===== src/rtl/delay_timer_if.sv =====
// Start/status handshake between a protocol FSM (master) and the delay timer (slave).
interface delay_timer_if;
    logic start;
    logic active;
    logic done;

    modport master (output start, input active, input done);
    modport slave  (input start, output active, output done);
endinterface


===== src/rtl/delay_timer.sv =====
// Single-shot delay timer: a start pulse yields a one-cycle done pulse N_CLKS edges later,
// counting the edge that samples start as edge #1.
module delay_timer #(
    parameter int unsigned N_CLKS = 100
) (
    input  logic          clk,
    input  logic          rst,
    delay_timer_if.slave  bus
);

    localparam int unsigned CW = $clog2(N_CLKS + 1);
    localparam logic [CW-1:0] LAST = CW'(N_CLKS - 1);

    typedef enum logic {
        IDLE,
        COUNT
    } state_t;

    state_t        state;
    logic [CW-1:0] count;

    // The start edge is counted as #1, so COUNT begins at 1; N_CLKS==1 completes
    // at the start edge without ever entering COUNT.
    always_ff @(posedge clk or negedge rst) begin
        if (!rst) begin
            state      <= IDLE;
            count      <= '0;
            bus.active <= 1'b0;
            bus.done   <= 1'b0;
        end else begin
            bus.done <= 1'b0;
            case (state)
                IDLE: begin
                    if (bus.start) begin
                        if (N_CLKS == 1) begin
                            bus.done <= 1'b1;
                        end else begin
                            state      <= COUNT;
                            count      <= CW'(1);
                            bus.active <= 1'b1;
                        end
                    end
                end
                COUNT: begin
                    if (count == LAST) begin
                        state      <= IDLE;
                        count      <= '0;
                        bus.active <= 1'b0;
                        bus.done   <= 1'b1;
                    end else begin
                        count <= count + CW'(1);
                    end
                end
                default: begin
                    state      <= IDLE;
                    count      <= '0;
                    bus.active <= 1'b0;
                end
            endcase
        end
    end

endmodule


===== src/flat_wrapper.sv =====
// flat-port wrapper written by rule: the top's interface ports become plain ports
module delay_timer_flat 
#(
    parameter int unsigned N_CLKS = 100
)
  (clk, rst, bus_start, bus_active, bus_done);
  delay_timer_if bus_i ();
  input  logic clk;
  input  logic rst;
  input wire logic [$bits(bus_i.start)-1:0] bus_start;
  output wire logic [$bits(bus_i.active)-1:0] bus_active;
  output wire logic [$bits(bus_i.done)-1:0] bus_done;
  assign bus_i.start = bus_start;
  assign bus_active = bus_i.active;
  assign bus_done = bus_i.done;
  delay_timer #(.N_CLKS(N_CLKS)) u_core (.clk(clk), .rst(rst), .bus(bus_i));
endmodule

===== config.mk =====
export PLATFORM = asap7
export DESIGN_NAME = delay_timer_flat
export DESIGN_NICKNAME = d
export VERILOG_FILES = /design/src/rtl/delay_timer_if.sv /design/src/rtl/delay_timer.sv /design/src/flat_wrapper.sv
export SDC_FILE = /design/constraint.sdc
export NUM_CORES = 1
export LEC_CHECK = 0
export ABC_AREA = 1
export BUFFER_PORTS_ARGS = -buffer_cell BUFx2_ASAP7_75t_R
export CORE_MARGIN = 1.5
export CORE_UTILIZATION = 55
export CORNER = BC
export CTS_CLUSTER_DIAMETER = 5
export CTS_CLUSTER_SIZE = 14
export DETAILED_ROUTE_END_ITERATION = 8
export GPL_ROUTABILITY_DRIVEN = 1
export PLACE_DENSITY = 0.84
export RECOVER_POWER = 100
export SYNTH_ARGS = -nofsm -noshare
export SYNTH_HDL_FRONTEND = slang
export SYNTH_SLANG_ARGS = --single-unit

===== constraint.sdc =====
# times in ps, capacitances in fF
create_clock -name clk -period 466 [get_ports clk]
set_clock_uncertainty 15 [all_clocks]
set_input_delay 69.9 -clock clk [delete_from_list [all_inputs] [get_ports clk]]
set_output_delay 69.9 -clock clk [all_outputs]
set_load 2 [all_outputs]

# == Word level (Yosys, flattened, before mapping) ==
# Index checks and enable logic that the tools add are counted.
# op_classes
n_mux,11
n_eq_ne,3
bitwise_logic,1
addsub,1
n_reduce_logical,1
# op_table
operator,n
two-way mux 7 bit,2
case mux 7 bit (2 select lines),1
adder 7 x 1 -> 7 bit (second input constant),1
equality test 7 bit (second input constant),1
two-way mux 1 bit,6
inequality test 2 bit (second input constant),2
case mux 1 bit (2 select lines),2
AND reduction 2 bit,1
inverter 1 bit,1
# word_totals
input_bits,3
reg_bits,10
out_inout_bits,2

# == Depth between registers and ports, before layout ==
# Gate-level depths: netlist of run 1.
# logic_depth
word_depth,3
ltp_mapped,6

# == Worst setup path before layout of run 1 ==
# OpenSTA, ideal clock, no wires.
# synth_timing
path_kind,register to register
startpoint,reg u_core.count[0]
endpoint,reg u_core.count[3]
path_stages_with_launch,5
t_arrival_ps,133.0
path_buffers,0
required_ps,436.4
period_less_slack_ps,162.6
setup_ps,14.6
path_slack_ps,303.4
path_cell_list,DFFASRHQNx1 NOR2x2 NAND2x2 OR2x6 OA21x2
# synth_via
elab_chain_len,3
word_cells_on_any_way,4
classes_between,add/sub (1); eq/ne (1); mux (2)
# synth_lines
item,line,source
start: declaration,delay_timer.sv:20,logic [CW-1:0] count;
start signal: assignment,delay_timer.sv:51,count <= count + CW'(1);
adder 7 x 1 -> 7 bit / equality test 7 bit (equally long branches),"delay_timer.sv:51, delay_timer.sv:45",
two-way mux 7 bit *,delay_timer.sv:45,if (count == LAST) begin
case mux 7 bit (2 select lines) *,delay_timer.sv:32,case (state)
# Every way passes the cells marked *; elsewhere a longest branch is shown, timed or not.
# A chain may end at the register's enable or synchronous reset.

# == Final worst setup path of run 1 ==
# Same ends and word-level chain as after synthesis.

==> qor.yml, run 1 <==
placementRows: 14
reg2reg_to: "u_core.count[3]"
ys_warn_count: 1
die_h_um: 7.01
insertion_delay_ps: 29
period_minus_slack_ps: 187
r2r_slack_ps: 279
postSynthCellCount: 58
min_from: "u_core.bus.active"
vias: 506
hpwl_um: 102
register_area_sq_um: 3.79
vdd_drop_max_mv: 1.35
fin_tns_setup_ps: 0
whs_path_depth: 1
final_antenna_net_count: 0
fp.dieW_um: 7.01
critPathRequiredTime_ps: 466
hold_end: "u_core.bus.active"
placed_cells: 96
ys_ff_latch: 10
cts_setup_buffers: 0
wirelength_um: 127
seq_area_frac_synth: 0.428
pre_cts_ws_ps: 296
grt_pass1_vias: 527
clkSinkCount: 10
clk_pin_slew_worst_paths_ps: 13
rsz0062_at_grt: "no"
synth_area_per_cell_sq_um: 0.153
drv_slew: 0
setup_violations: 0
hold_buffers: 0
r2r_cells: 4
multiInputGateArea_sq_um: 4.24
drcViolationCount: 0
core-area_sq_um: 15.1
drt_iter0_drc: 8
portBuffers: 4
timing.final.hold_violations: 0
synth_cell_types: 21
root_buffer: "BUFx2"
final_cells: 99
routedWlPerCell_um: 1.28
grt.overflow.total: 0
cp.arrival_ps: 187
cap_violations: 0
clockBufferDepth: 2
nFillCells: 81
hp-class: "reg2reg"
synthTopCellsByArea: "DFFASRHQNx1 43%, OAI21x1 9.2%, NAND2x1 5.9%, NAND3x1 5.4%, NOR2x1 4.9%"
yosysTopAreaCell: "DFFASRHQNx1"
dieArea_sq_um: 49.2
initial_core_util: 0.586
grt_pass1_wl_um: 224
cts_tree: "built"
area_growth_pct: 14.5
drive_gt1_frac: 0.254
n_antenna_cell: 0
ctsHtreeMaxLevel: 1
period_share: 0.401
grt_max_degree: 11
grt_use_total: 0.0374
cts.repair.resized: 0
critPathKind: "reg2reg"
synth_top_area_share: 0.428
power_leakage_nw: 5.29
reg2reg_from: "u_core.count[0]"
fin_util: 0.671
cp-start-kind: "register"
cp-end-kind: "register"
viasPerCell: 5.11
fmax_ghz: 5.35
critPathMaxFanout: 5
globalplace.congestion: 0.491
power_mw: 0.0435
cts_made_buffers: 3
drtPass1Iterations: 2
p_per_area_mw_per_mm2: 4300
num_io_pins: 5
setup_slack_ps: 279
worst_slew_pin_slew_ps: 58.6
status: "complete, no violations"
slew_headroom: 0.817
synth_area_sq_um: 8.85
fin_nets: 76
==> worst max-delay path by stage <==
stage | start | slack (ps) | end
floorplan | u_core.count[0] | 303 | u_core.count[3]
global placement | bus_start | 299 | u_core.count[5]
detailed placement | u_core.count[0] | 296 | u_core.count[3]
CTS | u_core.bus.active | 281 | bus_active
global route | u_core.count[0] | 276 | u_core.count[3]
finish | u_core.count[0] | 279 | u_core.count[3]
==> flip-flops by register name, indices dropped and copies added, names as in the netlist <==
signal	flops
u_core.bus.active	1
u_core.bus.done	1
u_core.count	7
u_core.state	1
==> kinds of logic after synthesis <==
kind of cell	Yosys count	share of synthesized area
XOR/XNOR	1	0.0181
other	1	0.00494
AO/OA/AOI/OAI	12	0.160
flip-flops	10	0.428
buffers and inverters	10	0.0741
AND/OR/NAND/NOR	24	0.315
==> area by class of cell <==
type | count | area share
repair buffers | 4 | 0.0288
clock buffers | 3 | 0.0216
tie cells | 10 | 0.0432
flip-flops and latches | 10 | 0.374
well taps | 28 | 0.0806
multi-input cells | 37 | 0.419
inverters | 7 | 0.0331
==> cell usage after synthesis, drive strengths merged <==
cell        n
AND2        1
AOI21       2
BUF         3
DFFASRHQN  10
INV         7
NAND2       8
NAND3       3
NOR2        7
NOR3        2
OA21        1
OA211       1
OAI21       7
OAI22       1
OR2         3
TIEHI       1
XOR2        1
==> power by group <==
part | internal (mW) | switching, mW | leakage, nW
sequential | 0.0228 | 0 | 1.15
combinational | 0.000311 | 0.00159 | 4.01
clock | 0.00866 | 0.0101 | 0.130
==> placed cells by master (no fill, tap or decap) <==
cell,n
AND2x2,1
AOI21x1,2
BUFx2,7
DFFASRHQNx1,10
INVx1,6
INVx3,1
NAND2x1,6
NAND2x2,2
NAND3x1,3
NOR2x1,6
NOR2x2,1
NOR3x1,2
OA211x2,1
OA21x2,1
OAI21x1,7
OAI22x1,1
OR2x2,2
OR2x4,1
TIEHIx1,10
XOR2x2,1
==> worst max-delay path, cell delays in order, from the launching register on <==
cell and delay [ps]:
DFFASRHQNx1 57, NOR2x1 36, NAND2x2 22, OR2x4 24
OA21x2 16
==> per-layer routing <==
layer | wire length [um] | up-vias | track usage
M1 | - | 198 | -
M2 | 47 | 279 | 0.0655
M3 | 62 | 20 | 0.0748
M4 | 7 | 9 | 0.0126
M5 | 9 | 0 | 0.0317
M6 | 0 | 0 | 0
M7 | 0 | - | 0
==> stage by stage <==
stage                     instance area [sq um]  hold WS, ps
after floorplan                            9.24         22.1
after global placement                     10.0         23.7
after detailed placement                   10.0         23.8
after CTS                                  10.2         24.0
after global routing                       10.1         23.0
final                                      10.1         23.8
No activity file was read; power rests on OpenSTA's default activity.
==> run 2, diff against run 1 <==
--- a/config.mk
+++ b/config.mk
@@ -8,13 +8,13 @@
 export ABC_AREA = 1
 export BUFFER_PORTS_ARGS = -buffer_cell BUFx2_ASAP7_75t_R
 export CORE_MARGIN = 1.5
-export CORE_UTILIZATION = 55
+export CORE_UTILIZATION = 51
 export CORNER = BC
 export CTS_CLUSTER_DIAMETER = 5
 export CTS_CLUSTER_SIZE = 14
 export DETAILED_ROUTE_END_ITERATION = 8
 export GPL_ROUTABILITY_DRIVEN = 1
-export PLACE_DENSITY = 0.84
+export PLACE_DENSITY = 0.82
 export RECOVER_POWER = 100
 export SYNTH_ARGS = -nofsm -noshare
 export SYNTH_HDL_FRONTEND = slang
==> constraint.sdc (replaced) <==
# times in ps, capacitances in fF
create_clock -name clk -period 150 [get_ports clk]
set_clock_uncertainty 15 [all_clocks]
set_input_delay 22.5 -clock clk [delete_from_list [all_inputs] [get_ports clk]]
set_output_delay 22.5 -clock clk [all_outputs]
set_load 2 [all_outputs]
==> run 2 against run 1 <==
Compared with the run above: combinational power rose to 4.3 times the previous value; fmax is 26% higher; clock power rose to 4.9 times the previous value; global-route usage up 0.16 points; sequential share of layout area is 6.9 points lower; design area grew 22%.
==> qor.yml, run 2 (synthesis results as in run 1) <==
wl_m4_um: 10  # was 7 um
placed_cells: 109  # was 96
final_antenna_net_count: 0  # unchanged
insertion_delay_ps: 30  # was 29 ps
cap_violations: 0  # unchanged
drt_iter0_drc: 7  # was 8
clkSinkCount: 10  # unchanged
cp-start-kind: "register"  # unchanged
fp.dieW_um: 7.17  # was 7.01 um
fin_nets: 97  # was 76
critPathRequiredTime_ps: 152  # was 466 ps
n_antenna_cell: 0  # unchanged
timing.final.hold_violations: 0  # unchanged
drtPass1Iterations: 2  # unchanged
cts_made_buffers: 3  # unchanged
hp-class: "in2async"  # was reg2reg
die_h_um: 7.17  # was 7.01 um
routedWlPerCell_um: 1.32  # was 1.28 um
setup_slack_ps: 2.05  # was 279 ps
status: "complete, no violations"  # unchanged
worst_slew_pin_slew_ps: 41.8  # was 58.6 ps
cp.arrival_ps: 150  # was 187 ps
layout_commonest_cell: "BUFx3"
fmax_ghz: 6.76  # was 5.35 GHz
m2_usage: 0.0765  # was 0.0655
dr_wl_m3_um: 86  # was 62 um
grt.overflow.total: 0  # unchanged
cp-end-kind: "register"  # unchanged
area_growth_pct: 40.2  # was 14.5%
cts_tree: "built"  # unchanged
drv_slew: 0  # unchanged
grt_pass1_vias: 588  # was 527
core-area_sq_um: 15.5  # was 15.1 sq um
use_m3: 0.0788  # was 0.0748
dieArea_sq_um: 51.3  # was 49.2 sq um
drive_gt1_frac: 0.462  # was 0.254
clk_pin_slew_worst_paths_ps: 16  # was 13 ps
initial_core_util: 0.570  # was 0.586
largest_reg_flops: 7  # unchanged
p_per_area_mw_per_mm2: 13900  # was 4300 mW/mm^2
hpwl_um: 115  # was 102 um
layout_common_cells: "16 x BUFx3, 11 x BUFx2, 10 x DFFASRHQNx1, 10 x TIEHIx1, 7 x OAI21x1"  # was 10 x DFFASRHQNx1, 10 x TIEHIx1, 7 x OAI21x1, 7 x BUFx2
slew_headroom: 0.869  # was 0.817
nFillCells: 70  # was 81
period_minus_slack_ps: 148  # was 187 ps
globalplace.congestion: 0.494  # was 0.491
drcViolationCount: 0  # unchanged
viasPerCell: 5.07  # was 5.11
grt_max_degree: 11  # unchanged
grt_use_m4: 0.0149  # was 0.0126
placementRows: 14  # unchanged
rsz0062_at_grt: "yes"  # was no
grt_use_total: 0.0390  # was 0.0374
grt_pass1_wl_um: 245  # was 224 um
num_io_pins: 5  # unchanged
clockBufferDepth: 2  # unchanged
power_leakage_nw: 8.27  # was 5.29 nW
wirelength_um: 160  # was 127 um
critPathMaxFanout: 5  # unchanged
vdd_drop_max_mv: 6.30  # was 1.35 mV
final_cells: 121  # was 99
vias: 614  # was 506
period_share: 0.986  # was 0.401
setup_violations: 0  # unchanged
grt_most_used_layer: "M3"  # unchanged
wl_m2_um: 56  # was 47 um
root_buffer: "BUFx2"  # unchanged
top_register: "u_core.count"  # unchanged
pre_cts_ws_ps: 3.64  # was 296 ps
ctsHtreeMaxLevel: 1  # unchanged
critPathKind: "reg2reg"  # unchanged
portBuffers: 4  # unchanged
-- run 2: cell types whose count changed in the layout (fill, tap and decap cells not counted), sizes merged --
cell / change
BUF: +22
-- run 2: power by group --
group	switching, mW	leakage, nW	internal [mW]	total [mW]
clock network	0.0364	0.283	0.0565	0.0929
logic	0.00561	6.83	0.00269	0.00830
registers	0	1.15	0.0708	0.0708
total	0.0420	8.27	0.130	0.172
-- run 2: worst paths after layout --
path	startpoint	depth (start not counted)	end	slack (ps)
hold / removal	rst	4	u_core.bus.done	9
min in group clk	bus_start	4	u_core.count[3]	12
setup reg to reg	u_core.count[0]	4	u_core.count[3]	2
max in group asynchronous	rst	4	u_core.state	98
hold reg to reg	u_core.bus.active	1	u_core.bus.active	23
setup / recovery	u_core.count[0]	4	u_core.count[3]	2
-- run 2: cell type report --
cell class,count,area (sq um),share of cell area
Multi-Input combinational cell,37,4.49,0.362
Sequential cell,10,3.79,0.306
Timing Repair Buffer,25,2.13,0.172
Tap cell,28,0.816,0.0658
Tie cell,10,0.437,0.0353
Clock buffer,4,0.394,0.0317
Inverter,7,0.350,0.0282
-- run 2: what timing repair did --
item,4_1_cts,5_1_grt
hold endpoints to repair,11,0
setup buffers,0,4
gates resized for setup,0,2
setup endpoints to repair,0,5
hold buffers,4,0
-- run 2: critical path, stage by stage (launching register included) --
cell and delay, ps:
DFFASRHQNx1 49, NOR2x2 20, NAND2x2 16, OR2x6 19
OA21x2 16
-- run 2: per-stage QoR --
stage / total power, mW / setup TNS, ps / hold slack (ps) / util / area (sq um)
final: 0.172 / 0 / 9.49 / 0.800 / 12.4
after global routing: 0.177 / -1.69 / 10.8 / 0.800 / 12.4
after CTS: 0.172 / 0 / 10.1 / 0.768 / 11.9
after detailed placement: 0.0785 / 0 / 12.3 / 0.724 / 11.2
after global placement: 0.0785 / 0 / 12.4 / 0.724 / 11.2
after floorplan: 0.0750 / -23.1 / -9.40 / - / 9.24
-- run 2: per-layer routing --
layer  share of wire  vias to the layer above
M2              0.35                      339
M7                 0                        -
M5             0.038                        0
M4             0.063                        7
M3              0.54                       28
M6                 0                        0
M1                 -                      240
==> run 3, diff against run 2 <==
--- a/config.mk
+++ b/config.mk
@@ -8,13 +8,14 @@
 export ABC_AREA = 1
 export BUFFER_PORTS_ARGS = -buffer_cell BUFx2_ASAP7_75t_R
 export CORE_MARGIN = 1.5
-export CORE_UTILIZATION = 51
+export CORE_UTILIZATION = 55
 export CORNER = BC
 export CTS_CLUSTER_DIAMETER = 5
 export CTS_CLUSTER_SIZE = 14
 export DETAILED_ROUTE_END_ITERATION = 8
 export GPL_ROUTABILITY_DRIVEN = 1
-export PLACE_DENSITY = 0.82
+export GPL_TIMING_DRIVEN = 0
+export PLACE_DENSITY = 0.84
 export RECOVER_POWER = 100
 export SYNTH_ARGS = -nofsm -noshare
 export SYNTH_HDL_FRONTEND = slang
==> constraint.sdc (replaced) <==
# times in ps, capacitances in fF
create_clock -name clk -period 190 [get_ports clk]
set_clock_uncertainty 15 [all_clocks]
set_input_delay 28.5 -clock clk [delete_from_list [all_inputs] [get_ports clk]]
set_output_delay 28.5 -clock clk [all_outputs]
set_load 2 [all_outputs]
==> run 3 against run 2 <==
Compared with the run above: routed wire length shrank 14%; worst setup slack gained 12 ps; sequential share of layout area grew 4.9 points; critical endpoint is now u_core.count[4]; global-route usage shrank 0.14 points; design area shrank 14%; sequential cell count is the same; register-to-register slack gained 12 ps.
==> qor.yml, run 3 (synthesis results as in run 1) <==
wirelength_um: 138  # was 160 um
combPwrFrac: 0.041  # was 0.048
whs_ps: 3.68  # was 9.49 ps
register_area_sq_um: 3.79  # unchanged
period_share: 0.926  # was 0.986
placementRows: 14  # unchanged
fin_nets: 81  # was 97
top_register: "u_core.count"  # unchanged
grt.overflow.total: 0  # unchanged
cts.repair.resized: 0  # unchanged
cp.arrival_ps: 177  # was 150 ps
globalplace.congestion: 0.496  # was 0.494
grt_pass1_vias: 557  # was 588
ctsHtreeMaxLevel: 1  # unchanged
wl_m4_um: 5  # was 10 um
p_sw_mw: 0.0328  # was 0.0420 mW
grt_use_total: 0.0375  # was 0.0390
cts_made_buffers: 3  # unchanged
vias: 552  # was 614
wl_m2_um: 50  # was 56 um
fin_util: 0.708  # was 0.800
core-area_sq_um: 15.1  # was 15.5 sq um
hp-class: "in2reg"  # was in2async
portBuffers: 4  # unchanged
num_io_pins: 5  # unchanged
drive_gt1_frac: 0.299  # was 0.462
fmax_ghz: 5.69  # was 6.76 GHz
clk_pin_slew_worst_paths_ps: 15  # was 16 ps
drcViolationCount: 0  # unchanged
cts_tree: "built"  # unchanged
path_common_cell: "NAND2x1"
hold_buffers: 2  # was 4
drt_iter0_drc: 35  # was 7
viasPerCell: 5.26  # was 5.07
nFillCells: 76  # was 70
p_per_area_mw_per_mm2: 12600  # was 13900 mW/mm^2
critPathKind: "reg2reg"  # unchanged
drv_slew: 0  # unchanged
vdd_drop_max_mv: 3.14  # was 6.30 mV
final_antenna_net_count: 0  # unchanged
postPlaceCellArea_sq_um: 10.4  # was 11.2 sq um
slew_headroom: 0.850  # was 0.869
die_h_um: 7.01  # was 7.17 um
clkSinkCount: 10  # unchanged
crit_chain: "NOR2x2 > NAND2x1 > OR2x4 > NAND2x1 > OAI21x1"  # was NOR2x2 > NAND2x2 > OR2x6 > OA21x2
worst_path_max_delay_cell: "DFFASRHQNx1"  # unchanged
area_growth_pct: 20.9  # was 40.2%
slowest_delay_ps: 60  # was 49 ps
p_sw_frac: 0.244  # about the same
clockBufferDepth: 2  # unchanged
n_antenna_cell: 0  # unchanged
status: "complete, no violations"  # unchanged
layout_common_cells: "10 x BUFx2, 10 x DFFASRHQNx1, 10 x TIEHIx1"  # was 16 x BUFx3, 11 x BUFx2, 10 x DFFASRHQNx1, 10 x TIEHIx1, 7 x OAI21x1
dieArea_sq_um: 49.2  # was 51.3 sq um
initial_core_util: 0.586  # was 0.570
period_minus_slack_ps: 176  # was 148 ps
power_leakage_nw: 5.87  # was 8.27 nW
insertion_delay_ps: 30  # about the same
cp-start-kind: "register"  # unchanged
cts_setup_buffers: 0  # unchanged
critPathMaxFanout: 5  # unchanged
setup_violations: 0  # unchanged
fin_tns_setup_ps: 0  # unchanged
fp.dieW_um: 7.01  # was 7.17 um
timing.final.hold_violations: 0  # unchanged
seqPwrFrac: 0.415  # was 0.412
grt_pass1_wl_um: 229  # was 245 um
p_clk_frac: 0.544  # was 0.540
rsz0062_at_grt: "no"  # was yes
critPathRequiredTime_ps: 191  # was 152 ps
power_mw: 0.135  # was 0.172 mW
root_buffer: "BUFx2"  # unchanged
p_int_mw: 0.102  # was 0.130 mW
routedWlPerCell_um: 1.31  # was 1.32 um
dr_wl_m3_um: 74  # was 86 um
multiInputGateArea_sq_um: 4.18  # was 4.49 sq um
grt_max_degree: 11  # unchanged
largest_reg_flops: 7  # unchanged
worst_slew_pin_slew_ps: 48.0  # was 41.8 ps
cp-end-kind: "register"  # unchanged
fin_area_sq_um: 10.7  # was 12.4 sq um
cap_violations: 0  # unchanged
drtPass1Iterations: 2  # unchanged
hpwl_um: 101  # was 115 um
## run 3: routing by layer
metal,track usage,vias up,part of all wire
M1,-,209,-
M2,0.0664,315,0.36
M3,0.0818,18,0.54
M4,0.0126,10,0.036
M5,0.0222,0,0.051
M6,0,0,0
M7,0,-,0
## run 3: final timing paths
path                                   startpoint                 to  slack, ps  cells after the start
worst min-delay path                    bus_start    u_core.count[0]          4                      3
worst min register to register  u_core.bus.active  u_core.bus.active         25                      1
max in group asynchronous                     rst    u_core.count[4]        144                      3
worst max-delay path              u_core.count[0]    u_core.count[4]         14                      5
min in group asynchronous                     rst    u_core.count[0]          5                      3
worst max register to register    u_core.count[0]    u_core.count[4]         14                      5
## run 3: power by group through the flow
stage / logic [mW] / registers (mW) / clock network, mW
2_1_floorplan: 0.00185 / 0.0574 / 0
3_3_place_gp: 0.00462 / 0.0573 / 0
6_report: 0.00559 / 0.0559 / 0.0733
4_1_cts: 0.00552 / 0.0559 / 0.0736
3_5_place_dp: 0.00464 / 0.0573 / 0
5_1_grt: 0.00598 / 0.0558 / 0.0774
## run 3: worst max-delay path: cells and delay by family (launching register included)
kind             cells  cell delay (ps)
AND/OR/NAND/NOR      4               79
flip-flops           1               60
AO/OA/AOI/OAI        1                6
## run 3: area by class of cell
cell class / count / share of cell area
timing repair buffer: 6 / 0.0409
clock buffer: 4 / 0.0368
tie: 10 / 0.0409
multi-input combinational: 37 / 0.391
tap: 28 / 0.0763
sequential: 10 / 0.354
buffer: 3 / 0.0286
inverter: 7 / 0.0313
## run 3: per-stage QoR
| step | cells | setup WS [ps] |
|---|---|---|
| CTS | 105 | 19.3 |
| global route | 105 | 9.59 |
| finish | 105 | 14.1 |
| floorplan | 67 | 27.4 |
| global placement | 99 | 20.7 |
| detailed placement | 99 | 20.5 |
